This design was run with a modified .lib file in place of the original IHP SG13G2 PDK's. Gate delays, capacitances and power were changed (see the excerpt below), so these are not the results of the original IHP SG13G2. The PDK's .lef, .gds and wire RC files are unchanged.

--- config.mk ---
export PLATFORM = ihp-sg13g2
export DESIGN_NAME = ram_master
export DESIGN_NICKNAME = d
export VERILOG_FILES = /design/src/rtl/ram_master.sv
export SDC_FILE = /design/constraint.sdc
export NUM_CORES = 1
export LEC_CHECK = 0
export BUFFER_PORTS_ARGS = -buffer_cell sg13g2_buf_2
export CAP_MARGIN = 40
export CORE_ASPECT_RATIO = 1.5
export CORE_UTILIZATION = 25
export CTS_CLUSTER_SIZE = 5
export DETAILED_ROUTE_END_ITERATION = 7
export LIB_FILES = /design/modified/sg13g2_stdcell_typ_1p20V_25C.lib
export SETUP_SLACK_MARGIN = 0.2
export SLEW_MARGIN = 20
export SYNTH_ARGS = -nofsm -noshare
export SYNTH_HDL_FRONTEND = slang
export SYNTH_SLANG_ARGS = --single-unit
--- constraint.sdc ---
create_clock -name clk -period 2.4 [get_ports clk]
set_clock_uncertainty 0.1 [all_clocks]
set_input_delay 0.12 -clock clk [delete_from_list [all_inputs] [get_ports clk]]
set_output_delay 0.12 -clock clk [all_outputs]
set_load 0.01 [all_outputs]
--- src/rtl/ram_master.sv ---
// ram_master: turns read/write burst commands into per-cycle block RAM port activity
// and returns read beats as a last-flagged response stream.
module ram_master #(
  parameter int unsigned ADDR_WIDTH = 4,
  parameter int unsigned DATA_WIDTH = 8,
  parameter int unsigned RD_LAT     = 1
) (
  input  logic                  clk,
  input  logic                  rst,
  input  logic                  cmd_valid,
  output logic                  cmd_ready,
  input  logic                  cmd_write,
  input  logic [ADDR_WIDTH-1:0] cmd_addr,
  input  logic [ADDR_WIDTH-1:0] cmd_len,
  input  logic                  wr_valid,
  output logic                  wr_ready,
  input  logic [DATA_WIDTH-1:0] wr_data,
  output logic                  rsp_valid,
  output logic [DATA_WIDTH-1:0] rsp_data,
  output logic                  rsp_last,
  output logic                  busy,
  output logic                  mem_w_en,
  output logic [ADDR_WIDTH-1:0] mem_w_addr,
  output logic [DATA_WIDTH-1:0] mem_w_data,
  output logic                  mem_r_en,
  output logic [ADDR_WIDTH-1:0] mem_r_addr,
  input  logic [DATA_WIDTH-1:0] mem_r_data
);

  typedef enum logic [1:0] {IDLE, WRITE, READ, DRAIN} state_t;

  state_t                state_q, state_d;
  logic [ADDR_WIDTH-1:0] cur_addr_q, cur_addr_d;
  logic [ADDR_WIDTH-1:0] beats_left_q, beats_left_d;
  logic [RD_LAT-1:0]     pipe_vld_q, pipe_vld_d;
  logic [RD_LAT-1:0]     pipe_last_q, pipe_last_d;
  logic                  rsp_valid_q, rsp_valid_d;
  logic                  rsp_last_q, rsp_last_d;
  logic [DATA_WIDTH-1:0] rsp_data_q, rsp_data_d;
  logic                  push_vld;
  logic                  push_last;

  // Burst sequencing and RAM port drive
  always_comb begin
    state_d      = state_q;
    cur_addr_d   = cur_addr_q;
    beats_left_d = beats_left_q;
    push_vld     = 1'b0;
    push_last    = 1'b0;
    cmd_ready    = 1'b0;
    wr_ready     = 1'b0;
    mem_w_en     = 1'b0;
    mem_w_addr   = '0;
    mem_w_data   = '0;
    mem_r_en     = 1'b0;
    mem_r_addr   = '0;

    case (state_q)
      IDLE: begin
        cmd_ready = 1'b1;
      end
      WRITE: begin
        wr_ready   = 1'b1;
        mem_w_en   = wr_valid;
        mem_w_addr = cur_addr_q;
        mem_w_data = wr_data;
        if (wr_valid) begin
          cur_addr_d   = cur_addr_q + ADDR_WIDTH'(1);
          beats_left_d = beats_left_q - ADDR_WIDTH'(1);
          if (beats_left_q == '0) begin
            state_d = IDLE;
          end
        end
      end
      READ: begin
        mem_r_en     = 1'b1;
        mem_r_addr   = cur_addr_q;
        push_vld     = 1'b1;
        push_last    = (beats_left_q == '0);
        cur_addr_d   = cur_addr_q + ADDR_WIDTH'(1);
        beats_left_d = beats_left_q - ADDR_WIDTH'(1);
        if (beats_left_q == '0) begin
          state_d = DRAIN;
        end
      end
      DRAIN: begin
        // Accepting in the last-beat cycle removes the dead cycle between read bursts
        cmd_ready = rsp_valid_q && rsp_last_q;
        if (rsp_valid_q && rsp_last_q) begin
          state_d = IDLE;
        end
      end
      default: begin
        state_d = IDLE;
      end
    endcase

    if (cmd_valid && cmd_ready) begin
      cur_addr_d   = cmd_addr;
      beats_left_d = cmd_len;
      state_d      = cmd_write ? WRITE : READ;
    end
  end

  // In-flight tag pipeline aligned with the RAM read latency
  always_comb begin
    pipe_vld_d     = pipe_vld_q;
    pipe_last_d    = pipe_last_q;
    pipe_vld_d[0]  = push_vld;
    pipe_last_d[0] = push_last;
    for (int i = 1; i < RD_LAT; i++) begin
      pipe_vld_d[i]  = pipe_vld_q[i-1];
      pipe_last_d[i] = pipe_last_q[i-1];
    end
    rsp_valid_d = pipe_vld_q[RD_LAT-1];
    rsp_last_d  = pipe_vld_q[RD_LAT-1] && pipe_last_q[RD_LAT-1];
    rsp_data_d  = pipe_vld_q[RD_LAT-1] ? mem_r_data : rsp_data_q;
  end

  always_ff @(posedge clk or posedge rst) begin
    if (rst) begin
      state_q      <= IDLE;
      cur_addr_q   <= '0;
      beats_left_q <= '0;
      pipe_vld_q   <= '0;
      pipe_last_q  <= '0;
      rsp_valid_q  <= 1'b0;
      rsp_last_q   <= 1'b0;
      rsp_data_q   <= '0;
    end else begin
      state_q      <= state_d;
      cur_addr_q   <= cur_addr_d;
      beats_left_q <= beats_left_d;
      pipe_vld_q   <= pipe_vld_d;
      pipe_last_q  <= pipe_last_d;
      rsp_valid_q  <= rsp_valid_d;
      rsp_last_q   <= rsp_last_d;
      rsp_data_q   <= rsp_data_d;
    end
  end

  assign busy      = (state_q != IDLE);
  assign rsp_valid = rsp_valid_q;
  assign rsp_last  = rsp_last_q;
  assign rsp_data  = rsp_data_q;

endmodule

--- ihp-sg13g2_excerpts/config.mk ---
# From ihp-sg13g2/config.mk (excerpt)
# A value set with ?= is a default, which the design's own settings replace.
export DONT_USE_CELLS += \
sg13g2_lgcp_1 \
sg13g2_sighold \
sg13g2_slgcp_1 \
sg13g2_dfrbp_2
export IO_PLACER_V ?= Metal2
export IO_PLACER_H ?= Metal3
export MIN_ROUTING_LAYER    ?= Metal2
export MAX_ROUTING_LAYER    ?= Metal5
--- ihp-sg13g2_excerpts/tech.lef ---
# From ihp-sg13g2/lef/sg13g2_tech.lef (excerpt)
LAYER Metal2
  TYPE ROUTING ;
  DIRECTION VERTICAL ;
  PITCH 0.48 ;
  WIDTH 0.20 ;
END Metal2
LAYER Metal3
  TYPE ROUTING ;
  DIRECTION HORIZONTAL ;
  PITCH 0.42 ;
  WIDTH 0.20 ;
END Metal3
LAYER Metal4
  TYPE ROUTING ;
  DIRECTION VERTICAL ;
  PITCH 0.48 ;
  WIDTH 0.20 ;
END Metal4
LAYER Metal5
  TYPE ROUTING ;
  DIRECTION HORIZONTAL ;
  PITCH 0.42 ;
  WIDTH 0.20 ;
END Metal5
# From ihp-sg13g2/lef/sg13g2_stdcell.lef (excerpt)
SITE CoreSite
  CLASS CORE ;
  SIZE 0.48 BY 3.78 ;
END CoreSite
--- ihp-sg13g2_excerpts/setRC.tcl ---
# From ihp-sg13g2/setRC.tcl (excerpt)
# Resistance in kohm and capacitance in pF, per um of wire. Final timing uses extracted values instead.
set_layer_rc -layer Metal2 -resistance 2.53519E-03 -capacitance 1.69121E-04
set_layer_rc -layer Metal3 -resistance 1.54329E-03 -capacitance 1.82832E-04
set_layer_rc -layer Metal4 -resistance 6.31424E-04 -capacitance 1.66454E-04
set_layer_rc -layer Metal5 -resistance 6.84051E-04 -capacitance 8.57431E-05
set_wire_rc -signal -resistance 2.07259E-03 -capacitance 1.73072E-04
set_wire_rc -clock -resistance 2.48603E-03 -capacitance 1.44812E-04
--- ihp-sg13g2_excerpts/modified/cells.lib ---
/* modified .lib: these are not the original PDK's values */
/* Excerpt of the modified library that the flow read. Cells: for some kinds of gate, the type with
   the most instances after synthesis of run 1. Some cells of the worst setup path after synthesis
   of run 1 are included. Delay tables are given for some arcs of that path, cut to the rows and
   columns near its slews and loads. Of an arc's conditions, only those that set its delay on the
   path are kept. The other tables are samples, cut to their first index points. Everything else is
   left out. */
/* /design/modified/sg13g2_stdcell_typ_1p20V_25C.lib (modified) */
library (sg13g2_stdcell_typ_1p20V_25C) {
  delay_model : table_lookup;
  capacitive_load_unit (1,pf);
  leakage_power_unit : "1pW";
  time_unit : "1ns";
  voltage_unit : "1V";
  nom_voltage : 1.2;
  power_lut_template (POWER_7x7ds1) {
    variable_1 : input_transition_time;
    variable_2 : total_output_net_capacitance;
  }
  lu_table_template (TIMING_DELAY_7x7ds1) {
    variable_1 : input_net_transition;
    variable_2 : total_output_net_capacitance;
  }
  power_lut_template (passive_POWER_7x1ds1) {
    variable_1 : input_transition_time;
  }
  cell (sg13g2_a21o_1) {
    area : 12.7008;
    pin (X) {
      direction : "output";
      function : "((A1*A2)+B1)";
      timing () {
        related_pin : "A2";
        timing_sense : positive_unate;
        timing_type : combinational;
        when : "!B1";
        cell_fall (TIMING_DELAY_7x7ds1) {
          index_1 ("0.0186, 0.0966, 0.174");
          index_2 ("0.001, 0.0234");
          values ( \
            "0.12368, 0.202991", \
            "0.162119, 0.242239", \
            "0.18887, 0.270682" \
          );
        }
      }
    }
    pin (A1) {
      direction : "input";
      capacitance : 0.00263605;
    }
    pin (A2) {
      direction : "input";
      capacitance : 0.00272312;
    }
    pin (B1) {
      direction : "input";
      capacitance : 0.00255268;
    }
  }
  cell (sg13g2_a22oi_1) {
    area : 10.8486;
    cell_leakage_power : 179.136;
    pin (Y) {
      direction : "output";
      function : "!((A1*A2)+(B1*B2))";
    }
    pin (A1) {
      direction : "input";
      capacitance : 0.0030105;
    }
    pin (A2) {
      direction : "input";
      capacitance : 0.00300282;
    }
    pin (B1) {
      direction : "input";
      capacitance : 0.00294673;
    }
    pin (B2) {
      direction : "input";
      capacitance : 0.00292493;
    }
  }
  cell (sg13g2_and2_1) {
    area : 9.072;
    cell_leakage_power : 214.672;
    pin (X) {
      direction : "output";
      function : "(A*B)";
      timing () {
        related_pin : "A";
        timing_sense : positive_unate;
        timing_type : combinational;
        cell_rise (TIMING_DELAY_7x7ds1) {
          index_1 ("0.0186, 0.0966");
          index_2 ("0.001, 0.0234");
          values ( \
            "0.0497231, 0.101311", \
            "0.0738654, 0.126184" \
          );
        }
      }
      internal_power () {
        related_pin : "B";
        rise_power (POWER_7x7ds1) {
          index_1 ("0.0186, 0.0966, 0.174");
          index_2 ("0.001, 0.0234");
          values ( \
            "0.00667488, 0.00701866", \
            "0.00646429, 0.00677204", \
            "0.00642592, 0.00668246" \
          );
        }
      }
    }
    pin (A) {
      direction : "input";
      capacitance : 0.00223745;
    }
    pin (B) {
      direction : "input";
      capacitance : 0.00223179;
    }
  }
  cell (sg13g2_buf_1) {
    area : 7.2576;
    cell_leakage_power : 105.904;
    pin (X) {
      direction : "output";
      function : "A";
    }
    pin (A) {
      direction : "input";
      capacitance : 0.00187861;
    }
  }
  cell (sg13g2_buf_4) {
    area : 14.5152;
    pin (X) {
      direction : "output";
      function : "A";
      timing () {
        related_pin : "A";
        timing_sense : positive_unate;
        timing_type : combinational;
        cell_fall (TIMING_DELAY_7x7ds1) {
          index_1 ("0.0186, 0.0966");
          index_2 ("0.001, 0.0936, 0.156");
          values ( \
            "0.0449601, 0.0911851, 0.116682", \
            "0.0718885, 0.11884, 0.14445" \
          );
        }
      }
    }
    pin (A) {
      direction : "input";
      capacitance : 0.00307278;
    }
  }
  cell (sg13g2_dfrbpq_1) {
    area : 48.9888;
    cell_leakage_power : 530.937;
    pin (Q) {
      direction : "output";
      function : "IQ";
      timing () {
        related_pin : "CLK";
        timing_sense : non_unate;
        timing_type : rising_edge;
        cell_rise (TIMING_DELAY_7x7ds1) {
          index_1 ("0.0186, 0.0966");
          index_2 ("0.001, 0.0234");
          values ( \
            "0.134428, 0.190538", \
            "0.166739, 0.223344" \
          );
        }
      }
    }
    pin (CLK) {
      direction : "input";
      capacitance : 0.00224344;
      internal_power () {
        rise_power (passive_POWER_7x1ds1) {
          index_1 ("0.0186, 0.0966");
          values ( \
            "0.00695948, 0.00671611" \
          );
        }
      }
    }
    pin (D) {
      direction : "input";
      capacitance : 0.00114989;
    }
    pin (RESET_B) {
      direction : "input";
      capacitance : 0.00412019;
    }
    ff (IQ,IQN) {
      clear : "RESET_B'";
      clocked_on : "CLK";
      next_state : "D";
    }
  }
  cell (sg13g2_inv_1) {
    area : 5.4432;
    cell_leakage_power : 86.9444;
    pin (Y) {
      direction : "output";
      function : "!(A)";
      timing () {
        related_pin : "A";
        timing_sense : negative_unate;
        timing_type : combinational;
        cell_rise (TIMING_DELAY_7x7ds1) {
          index_1 ("0.0186, 0.0966");
          index_2 ("0.001, 0.0234, 0.039");
          values ( \
            "0.0185082, 0.0764072, 0.115323", \
            "0.0358501, 0.114641, 0.155108" \
          );
        }
      }
    }
    pin (A) {
      direction : "input";
      capacitance : 0.0030395;
    }
  }
  cell (sg13g2_mux2_1) {
    area : 18.144;
    cell_leakage_power : 295.607;
    pin (X) {
      direction : "output";
      function : "(!S*A0)+(S*A1)";
      timing () {
        related_pin : "S";
        timing_sense : positive_unate;
        timing_type : combinational;
        when : "(!A0 * A1)";
        cell_fall (TIMING_DELAY_7x7ds1) {
          index_1 ("0.0186, 0.0966");
          index_2 ("0.001, 0.0234");
          values ( \
            "0.104984, 0.16888", \
            "0.134558, 0.198675" \
          );
        }
      }
      internal_power () {
        related_pin : "S";
        rise_power (POWER_7x7ds1) {
          index_1 ("0.0186, 0.0966");
          index_2 ("0.001, 0.0234, 0.039");
          values ( \
            "0.00807833, 0.00841706, 0.00844153", \
            "0.00799703, 0.00831859, 0.00837057" \
          );
        }
      }
    }
    pin (A0) {
      direction : "input";
      capacitance : 0.00283616;
    }
    pin (A1) {
      direction : "input";
      capacitance : 0.0029423;
    }
    pin (S) {
      direction : "input";
      capacitance : 0.00515132;
    }
  }
  cell (sg13g2_nand2_1) {
    area : 7.2576;
    cell_leakage_power : 64.9965;
    pin (Y) {
      direction : "output";
      function : "!(A*B)";
    }
    pin (A) {
      direction : "input";
      capacitance : 0.00210673;
    }
    pin (B) {
      direction : "input";
      capacitance : 0.00217403;
    }
  }
  cell (sg13g2_nand4_1) {
    area : 10.8864;
    pin (Y) {
      direction : "output";
      function : "!(A*B*C*D)";
      timing () {
        related_pin : "D";
        timing_sense : negative_unate;
        timing_type : combinational;
        cell_fall (TIMING_DELAY_7x7ds1) {
          index_1 ("0.0186, 0.0966");
          index_2 ("0.001, 0.0234, 0.039");
          values ( \
            "0.0630468, 0.198276, 0.291414", \
            "0.0826834, 0.220389, 0.3138" \
          );
        }
      }
    }
    pin (A) {
      direction : "input";
      capacitance : 0.00209585;
    }
    pin (B) {
      direction : "input";
      capacitance : 0.00219755;
    }
    pin (C) {
      direction : "input";
      capacitance : 0.00221122;
    }
    pin (D) {
      direction : "input";
      capacitance : 0.00218952;
    }
  }
  cell (sg13g2_nor2_1) {
    area : 7.2576;
    cell_leakage_power : 99.5082;
    pin (Y) {
      direction : "output";
      function : "!(A+B)";
      timing () {
        related_pin : "A";
        timing_sense : negative_unate;
        timing_type : combinational;
        cell_rise (TIMING_DELAY_7x7ds1) {
          index_1 ("0.0186, 0.0966, 0.174");
          index_2 ("0.001, 0.0234, 0.039");
          values ( \
            "0.0314609, 0.129688, 0.197022", \
            "0.049208, 0.15303, 0.220591", \
            "0.058851, 0.173397, 0.241819" \
          );
        }
      }
    }
    pin (A) {
      direction : "input";
      capacitance : 0.00228051;
    }
    pin (B) {
      direction : "input";
      capacitance : 0.00218929;
    }
  }
  cell (sg13g2_o21ai_1) {
    area : 9.072;
    cell_leakage_power : 187.427;
    pin (Y) {
      direction : "output";
      function : "!((A1+A2)*B1)";
      timing () {
        related_pin : "A1";
        timing_sense : negative_unate;
        timing_type : combinational;
        cell_rise (TIMING_DELAY_7x7ds1) {
          index_1 ("0.0186, 0.0966, 0.174");
          index_2 ("0.001, 0.0234");
          values ( \
            "0.0574837, 0.192319", \
            "0.0819995, 0.220188", \
            "0.0979402, 0.244038" \
          );
        }
      }
    }
    pin (A1) {
      direction : "input";
      capacitance : 0.00343898;
    }
    pin (A2) {
      direction : "input";
      capacitance : 0.00340741;
    }
    pin (B1) {
      direction : "input";
      capacitance : 0.00327382;
    }
  }
  cell (sg13g2_or2_2) {
    area : 10.8864;
    cell_leakage_power : 139.539;
    pin (X) {
      direction : "output";
      function : "(A+B)";
      timing () {
        related_pin : "A";
        timing_sense : positive_unate;
        timing_type : combinational;
        cell_rise (TIMING_DELAY_7x7ds1) {
          index_1 ("0.0186, 0.0966");
          index_2 ("0.001, 0.0468, 0.078");
          values ( \
            "0.0572566, 0.118841, 0.156383", \
            "0.0929849, 0.15523, 0.192758" \
          );
        }
      }
    }
    pin (A) {
      direction : "input";
      capacitance : 0.00250521;
    }
    pin (B) {
      direction : "input";
      capacitance : 0.0023293;
    }
  }
}
The following results are with the modified .lib, not the original.
### Cells and area after synthesis of run 1, for the excerpt's cell types

Instances and area:

| cell | count | total area (sq um) |
|---|---|---|
| dfrbpq_1 | 22 | 1,077.8 |
| and2_1 | 16 | 145.2 |
| inv_1 | 13 | 70.8 |
| mux2_1 | 9 | 163.3 |
| o21ai_1 | 9 | 81.6 |
| nand2_1 | 9 | 65.3 |
| nor2_1 | 8 | 58.1 |
| a22oi_1 | 4 | 43.4 |
| a21o_1 | 3 | 38.1 |
| nand4_1 | 3 | 32.7 |
| buf_1 | 3 | 21.8 |
| buf_4 | 1 | 14.5 |
| or2_2 | 1 | 10.9 |
| other types (10) | 18 | 188.7 |
| all cells | 119 | 2,012.0 |

### Cell delays on the worst setup path before layout of run 1

No wires, ideal clock.

| launch | value |
|---|---|
| path kind | register to register |
| launch clock arrival | 0.0000 ns |

Arcs:

| cell | pins | transitions | slew at the input (ns) | load (pF) | arc delay (ns) | arrival at the output (ns) |
|---|---|---|---|---|---|---|
| dfrbpq_1 | CLK -> Q | rise -> rise | 0.0000 | 0.0168 | 0.1663 | 0.1663 |
| nand4_1 | D -> Y | rise -> fall | 0.0670 | 0.0106 | 0.1337 | 0.3000 |
| a21o_1 | A2 -> X | fall -> fall | 0.1175 | 0.0029 | 0.1763 | 0.4763 |
| buf_4 | A -> X | fall -> fall | 0.0350 | 0.0285 | 0.0644 | 0.5407 |
| mux2_1 | S -> X | fall -> fall | 0.0265 | 0.0027 | 0.1128 | 0.6535 |
| a21o_1 | A2 -> X | fall -> fall | 0.0334 | 0.0012 | 0.1315 | 0.7850 |

| end of the path | value |
|---|---|
| arrival time | 0.7850 ns |
| required time | 2.1963 ns |
| slack | 1.4113 ns |

The following results are with the modified .lib, not the original.
==> results.md, run 1 <==
- Synth top area share: 53.6%
- Final core occ: 34.1%
- Weighted congestion at the end of routability-driven global placement: around 0.5
- Buffers plus inverters on the worst setup path: 1
- Final critical-path share of the clock period: 49.2%
- Vertical die dimension: roughly 140 um
- Core Region: 7720 sq um
- IO buf count: 59
- Unrepaired setup endpoints after global routing: no
- Avg WL per Cell: 25.4 um
- Average size of a mapped cell: 16.9 sq um
- Total via count in the routed design: 1002
- IO Pins: 60
- Post-cts gate resize count: 0
- Register share of total power: between 40% and 50%
- Initial antenna violation count: 0
- Type of the tightest min-delay check: input port to register
- Number of distinct library cell variants in the gate-level netlist after synthesis: 23
- Clock tree root buffer cell: buf_4
- Sequential area share after synthesis: a little over half
- First-pass GRT wire length: 7.09 mm
- Horizontal die dimension: about 110 um
- Min Tclk post-route: 1.18 ns
- Switching part of the total power: between 30 and 40%
- Net count reported at finish: 215
- DRC violation count after routing: 0
- CP Launch Type: register
- Max IR drop VDD: roughly 1.8 mV
- Highest attainable clock frequency: 847 MHz
- Proportion of layout cells with a drive suffix above 1: 36.6%
- Total length of routed wires: between 4 and 5 mm
- Instance count of the mapped netlist: 119
- Depth of the CTS H-tree: 2
- Power per Cell Area: between 400 and 500 nW/um^2
- Switching power summed over all nets: 351 uW
- Ordered cell list for the critical path: nor2b_1, nand2_1, nand3_1, buf_1, a21oi_1, a21o_1
- Number of setup violations in the final report: 0
- Clk sink count: 22
- Combinational share of power: 38.5%
- Number of max-fanout violations in the final report: 0
- Iteration-0 DRC count of the detailed router: 42
- Cells taking the most area after synthesis: dfrbpq_1 (54%), mux2_1 (8.1%), and2_1 (7.2%)
- Effective utilization at floorplan: 26.1%
- Number of buffers created by CTS: 5
- Post-CTS Setup Inserts: 0
- Library cell occupying the most area in the post-synthesis netlist: dfrbpq_1
- Total grt overflow: 0
- Number of antenna cells inserted: 0
- Final number of hold-violating endpoints: 0
- Minimum hold slack: 0.0469 ns
- Site row count: 28
- Place WS: 1.21 ns
- Combined area of all synthesized cells: 2010 sq um
- Max-slew violation count: 0
- Worst endpoint data arrival time: 1.11 ns
- CP max stage delay: 0.18 ns
- Iteration count of the initial detailed-routing pass: 4
- Cell area after layout: 2640 sq um
- Cell with the largest stage delay on the worst path: dfrbpq_1
- Via count of the first global-routing pass: approximately 1100
- Synthesis warning total: 1
- Max-cap viol count: 0
- Headroom to the max-slew limit: ~91%
- Number of hold-repair buffers added at the cts stage: 0
- Cell internal power dissipation: 713 uW
- Global-route usage over all layers: between 4 and 5%
- Most used flip-flop cell after synthesis: dfrbpq_1
- Worst EP required: 2.33 ns
- TritonCTS clock tree: built
- Cell family contributing the most delay on the critical path: simple AND/OR/NAND/NOR gates
- Routed via count divided by cell count: 5.39
- Leakage: 0.446 uW
- Library cell with the highest instance count after synthesis: dfrbpq_1
- Worst-path maximum fanout: 8
- Tap Cells: 0
- Detailed placer's ending HPWL: 3.90 mm
- Relative area change from synthesis to final layout: 31.0%
- Pin count of the biggest net entering global routing: 9
- Most frequent cells after synthesis: dfrbpq_1 (22), and2_1 (16), inv_1 (13)
- Sort of element at the end of the critical path: register
- Cell area after placement: around 2500 sq um
- Crit path setup slack, layout: 1.22 ns
- Area of the die: ~16000 sq um
- Flip-flop and latch count after synthesis: 22
- Post-Route Setup TNS: 0 ns
- Maximum clock insertion buffer count: 2
- Kind of critical path: register to register
- Net count of the mapped netlist: 148
- Antenna viol nets, final: 0
- Clk slew on worst S/H paths: roughly 0.030 ns
- Clock share of power: 14.8%
- Clock insertion delay at the later pin of the skew report: around 0.13 ns
- Pin slew with the least headroom to its limit: 0.217 ns
- Run status: finished clean
## per-stage QoR
stage,instances,total power [uW]
CTS,186,1080
floorplan,119,725
finish,186,1070
global route,186,1150
detailed placement,179,917
global placement,179,912
## worst paths after layout
| check | from | end | slack, ns | depth (start not counted) |
|---|---|---|---|---|
| hold reg to reg | pipe_last_q | rsp_last | 0.12 | 1 |
| setup / recovery | state_q[0] | beats_left_q[1] | 1.22 | 6 |
| min in group asynchronous | rst | rsp_data[6] | 0.17 | 2 |
| hold / removal | cmd_addr[0] | cur_addr_q[0] | 0.05 | 3 |
| max in group asynchronous | rst | beats_left_q[1] | 1.84 | 3 |
| setup reg to reg | state_q[0] | beats_left_q[1] | 1.22 | 6 |
## placed cells by master (no fill, tap or decap)
cell,netlist,routed
nor2_1,8,8
inv_1,13,13
nand2_1,9,9
buf_1,3,6
buf_2,1,61
a21oi_1,4,4
a21o_1,3,3
a21oi_2,1,1
and3_1,1,1
nor2b_1,1,1
and2_1,16,16
or2_2,1,1
dfrbpq_1,22,22
buf_4,1,5
nor3_1,1,1
nand3_1,3,3
a221oi_1,3,3
nand4_1,3,3
o21ai_1,9,9
nand2b_1,2,2
a22oi_1,4,4
mux2_1,9,9
or2_1,1,1
## power groups by stage
stage,Clock [uW],Sequential (uW),Combinational [uW]
final,158,497,410
after global routing,177,516,460
after CTS,162,500,419
after detailed placement,0,501,417
after global placement,0,500,412
after floorplan,0,497,228
## area by class of cell
cell class / instances / area, sq um
multi-input cells: 79 / 818
fillers: 534 / 5090
inverters: 13 / 70.8
repair buffers: 65 / 579
flip-flops and latches: 22 / 1080
clock buffers: 7 / 90.7
## logic make-up after synthesis
family                 share of synthesized area, %
and+or+nand+nor                                19.7
AOI/OAI and AO/OA                              12.8
DFF                                            53.6
buffers and inverters                          5.77
muxes                                          8.12
## metal layers
layer,GRT usage [%],routed length [um],vias up
Metal5,0,0,-
Metal4,0,2,0
Metal3,6.36,2040,2
Metal2,11.0,2670,448
Metal1,-,-,552
## worst reg2reg max path, delay by kind of cell (launching register included)
family                 cells  stage delay [ns]
and+or+nand+nor            3             0.42
DFF                        1             0.18
AOI/OAI and AO/OA          2             0.25
buffers and inverters      1             0.13
## flip-flops by register name, indices dropped and copies added, names as in the netlist
| name | cells |
|---|---|
| rsp_data | 8 |
| rsp_valid | 1 |
| pipe_last_q | 1 |
| state_q | 2 |
| pipe_vld_q | 1 |
| rsp_last | 1 |
| cur_addr_q | 4 |
| beats_left_q | 4 |
Note: power is estimated with default switching activity, not from simulation.
==> run 2: changes to the inputs <==
==> constraint.sdc (replaced) <==
create_clock -name clk -period 1 [get_ports clk]
set_clock_uncertainty 0.1 [all_clocks]
set_input_delay 0.05 -clock clk [delete_from_list [all_inputs] [get_ports clk]]
set_output_delay 0.05 -clock clk [all_outputs]
set_load 0.01 [all_outputs]
The following results are with the modified .lib, not the original.
==> run 2 against run 1 <==
Sequential power increased by 140%; first-iteration DRC count is 40% higher; global-route usage grew 0.46 points; critical path type unchanged; clock power increased by 140%.
==> results.md, run 2 (same netlist as run 1, synthesis figures left out) <==
- Clk sink count: 22
- Pin count of the biggest net entering global routing: 9
- Cell with the largest stage delay on the worst path: a21o_2
- Number of cells traversed by the worst register-to-register path: 4
- Avg WL per Cell: 23.7 um
- Buffers plus inverters on the worst setup path: 0
- Cell family contributing the most delay on the critical path: compound AO/OA/AOI/OAI gates
- DRC violation count after routing: 0
- Max IR drop VDD: between 4 and 5 mV
- Switching power summed over all nets: ~930 uW
- Site row count: 28
- Clock insertion delay at the later pin of the skew report: 0.13 ns
- Highest attainable clock frequency: 1060 MHz
- Antenna viol nets, final: 0
- Worst-path maximum fanout: 3
- Weighted congestion at the end of routability-driven global placement: 0.500
- CP max stage delay: 0.22 ns
- Iteration-0 DRC count of the detailed router: 59
- Endpoint of the most critical register-to-register path: beats_left_q[1]
- Cell internal power dissipation: between 1500 and 2000 uW
- Maximum clock insertion buffer count: 2
- Final number of hold-violating endpoints: 0
- TritonCTS clock tree: built
- Total length of routed wires: 5.36 mm
- Initial antenna violation count: 0
- Worst hold endpoint: cur_addr_q[3]
- Clock tree root buffer cell: buf_4
- Core Region: 7720 sq um
- Total via count in the routed design: 1171
- Leakage: roughly 0.41 uW
- Number of max-fanout violations in the final report: 0
- Count of cells along the worst hold path: 3
- Number of antenna cells inserted: 0
- Horizontal die dimension: 108 um
- Sort of element at the end of the critical path: register
- Type of the tightest min-delay check: input port to register
- Power per Cell Area: 901 nW/um^2
- Worst Min Path Start: cmd_addr[3]
- IO Pins: 60
- First-pass GRT wire length: 7.93 mm
- Ordered cell list for the critical path: nand4_1, a21o_2, mux2_1, a21o_1
- Net count reported at finish: around 250
- Min Tclk post-route: 0.945 ns
- Tap Cells: 0
- FF-to-FF Start: state_q[0]
- Total power of the final layout: between 2000 and 3000 uW
- Unrepaired setup endpoints after global routing: yes
- Register share of total power: 41.8%
- Number of flip-flops in the largest register: 8
- Detailed placer's ending HPWL: 4.12 mm
- Relative area change from synthesis to final layout: 58.3%
- Post-Route Setup TNS: 0 ns
- Minimum hold slack: around 0.027 ns
- Via count of the first global-routing pass: ~1200
- Run status: finished clean
- Number of buffers created by CTS: 5
- Depth of the CTS H-tree: 2
- Max-cap viol count: 0
- Total grt overflow: 0
- Effective utilization at floorplan: 26.1%
- Final critical-path share of the clock period: 94.5%
- CP Launch Type: register
- Switching part of the total power: 32.3%
- Routed via count divided by cell count: between 5 and 6
- Headroom to the max-slew limit: just over 90%
- Setup slack, reg-to-reg: 0.05 ns
- IO buf count: 59
- Highest-count cells in the layout ignoring fill and taps: buf_2 (68), buf_1 (21), dfrbpq_1 (19), and2_1 (16), dlygate4sd3_1 (13)
- Combinational share of power: 44.7%
- Clk slew on worst S/H paths: 0.03 ns
- Most common cell after layout, fill and taps aside: buf_2
- Vertical die dimension: 145 um
- Pin slew with the least headroom to its limit: 0.166 ns
- Proportion of layout cells with a drive suffix above 1: approximately 41%
- Clock share of power: 13.5%
- Area of the die: 15700 sq um
- Worst endpoint data arrival time: a little under 0.9 ns
- Global-route usage over all layers: around 4.7%
- Worst EP required: approximately 0.93 ns
- Number of setup violations in the final report: 0
- Max-slew violation count: 0
- Iteration count of the initial detailed-routing pass: 3
- Number of fillers in the final layout: around 490
- Kind of critical path: register to register
[run 2: cell count changes in the layout (fill, tap and decap cells not counted), sizes merged]
cell,change
buf,+27
dlygate4sd3,+13
[run 2: repair_timing]
item | in CTS | in global routing
setup buffers | 10 | 4
hold buffers | 13 | 0
endpoints found under the setup margin | 20 | 26
gates resized for setup | 11 | 16
pin swaps | 6 | 19
hold endpoints to repair | 12 | 0
[run 2: tightest hold or removal path, stage by stage]
cell and delay (ns):
buf_2 0.04, o21ai_1 0.08, a21oi_1 0.06
[run 2: area by class of cell]
class | count | area (sq um) | area share [%]
Clock buffer | 8 | 98.0 | 3.08
Inverter | 13 | 83.5 | 2.62
Multi-Input combinational cell | 79 | 846 | 26.6
Sequential cell | 22 | 1080 | 34.0
Timing Repair Buffer | 104 | 1070 | 33.7
[run 2: how the worst max path moves through the flow]
| stage | startpoint | endpoint | slack, ns | cells past startpoint |
|---|---|---|---|---|
| after detailed placement | state_q[0] | cur_addr_q[3] | 0.004 | 6 |
| after floorplan | state_q[0] | beats_left_q[1] | 0.04 | 5 |
| after global placement | state_q[0] | cur_addr_q[3] | 0.03 | 6 |
| after global routing | rsp_valid | cur_addr_q[1] | 0.02 | 5 |
| after CTS | state_q[1] | beats_left_q[1] | 0.05 | 4 |
| final | state_q[0] | beats_left_q[1] | 0.05 | 4 |
[run 2: layer usage]
metal / global-route usage (%) / wire [um] / part of all wire [%]
Metal2: 12.9 / 3190 / 60
Metal3: 6.57 / 2130 / 40
Metal4: 0 / 44 / 0.82
Metal5: 0 / 0 / 0
[run 2: metrics by stage]
step,utilization (%),cells,setup WS (ns),area (sq um)
after CTS,39.7,222,0.0539,3070
after detailed placement,34.2,191,0.00394,2640
after global placement,34.2,191,0.0279,2640
final,41.2,226,0.0550,3180
after global routing,41.2,226,0.0184,3180
after floorplan,-,119,0.0381,2020
[run 2: power by group through the flow]
stage	Combinational, uW	Sequential, uW	Clock [uW]
global placement	1040	1200	0
global route	1410	1240	445
finish	1280	1200	387
CTS	1190	1200	406
floorplan	549	1200	0
detailed placement	1050	1210	0
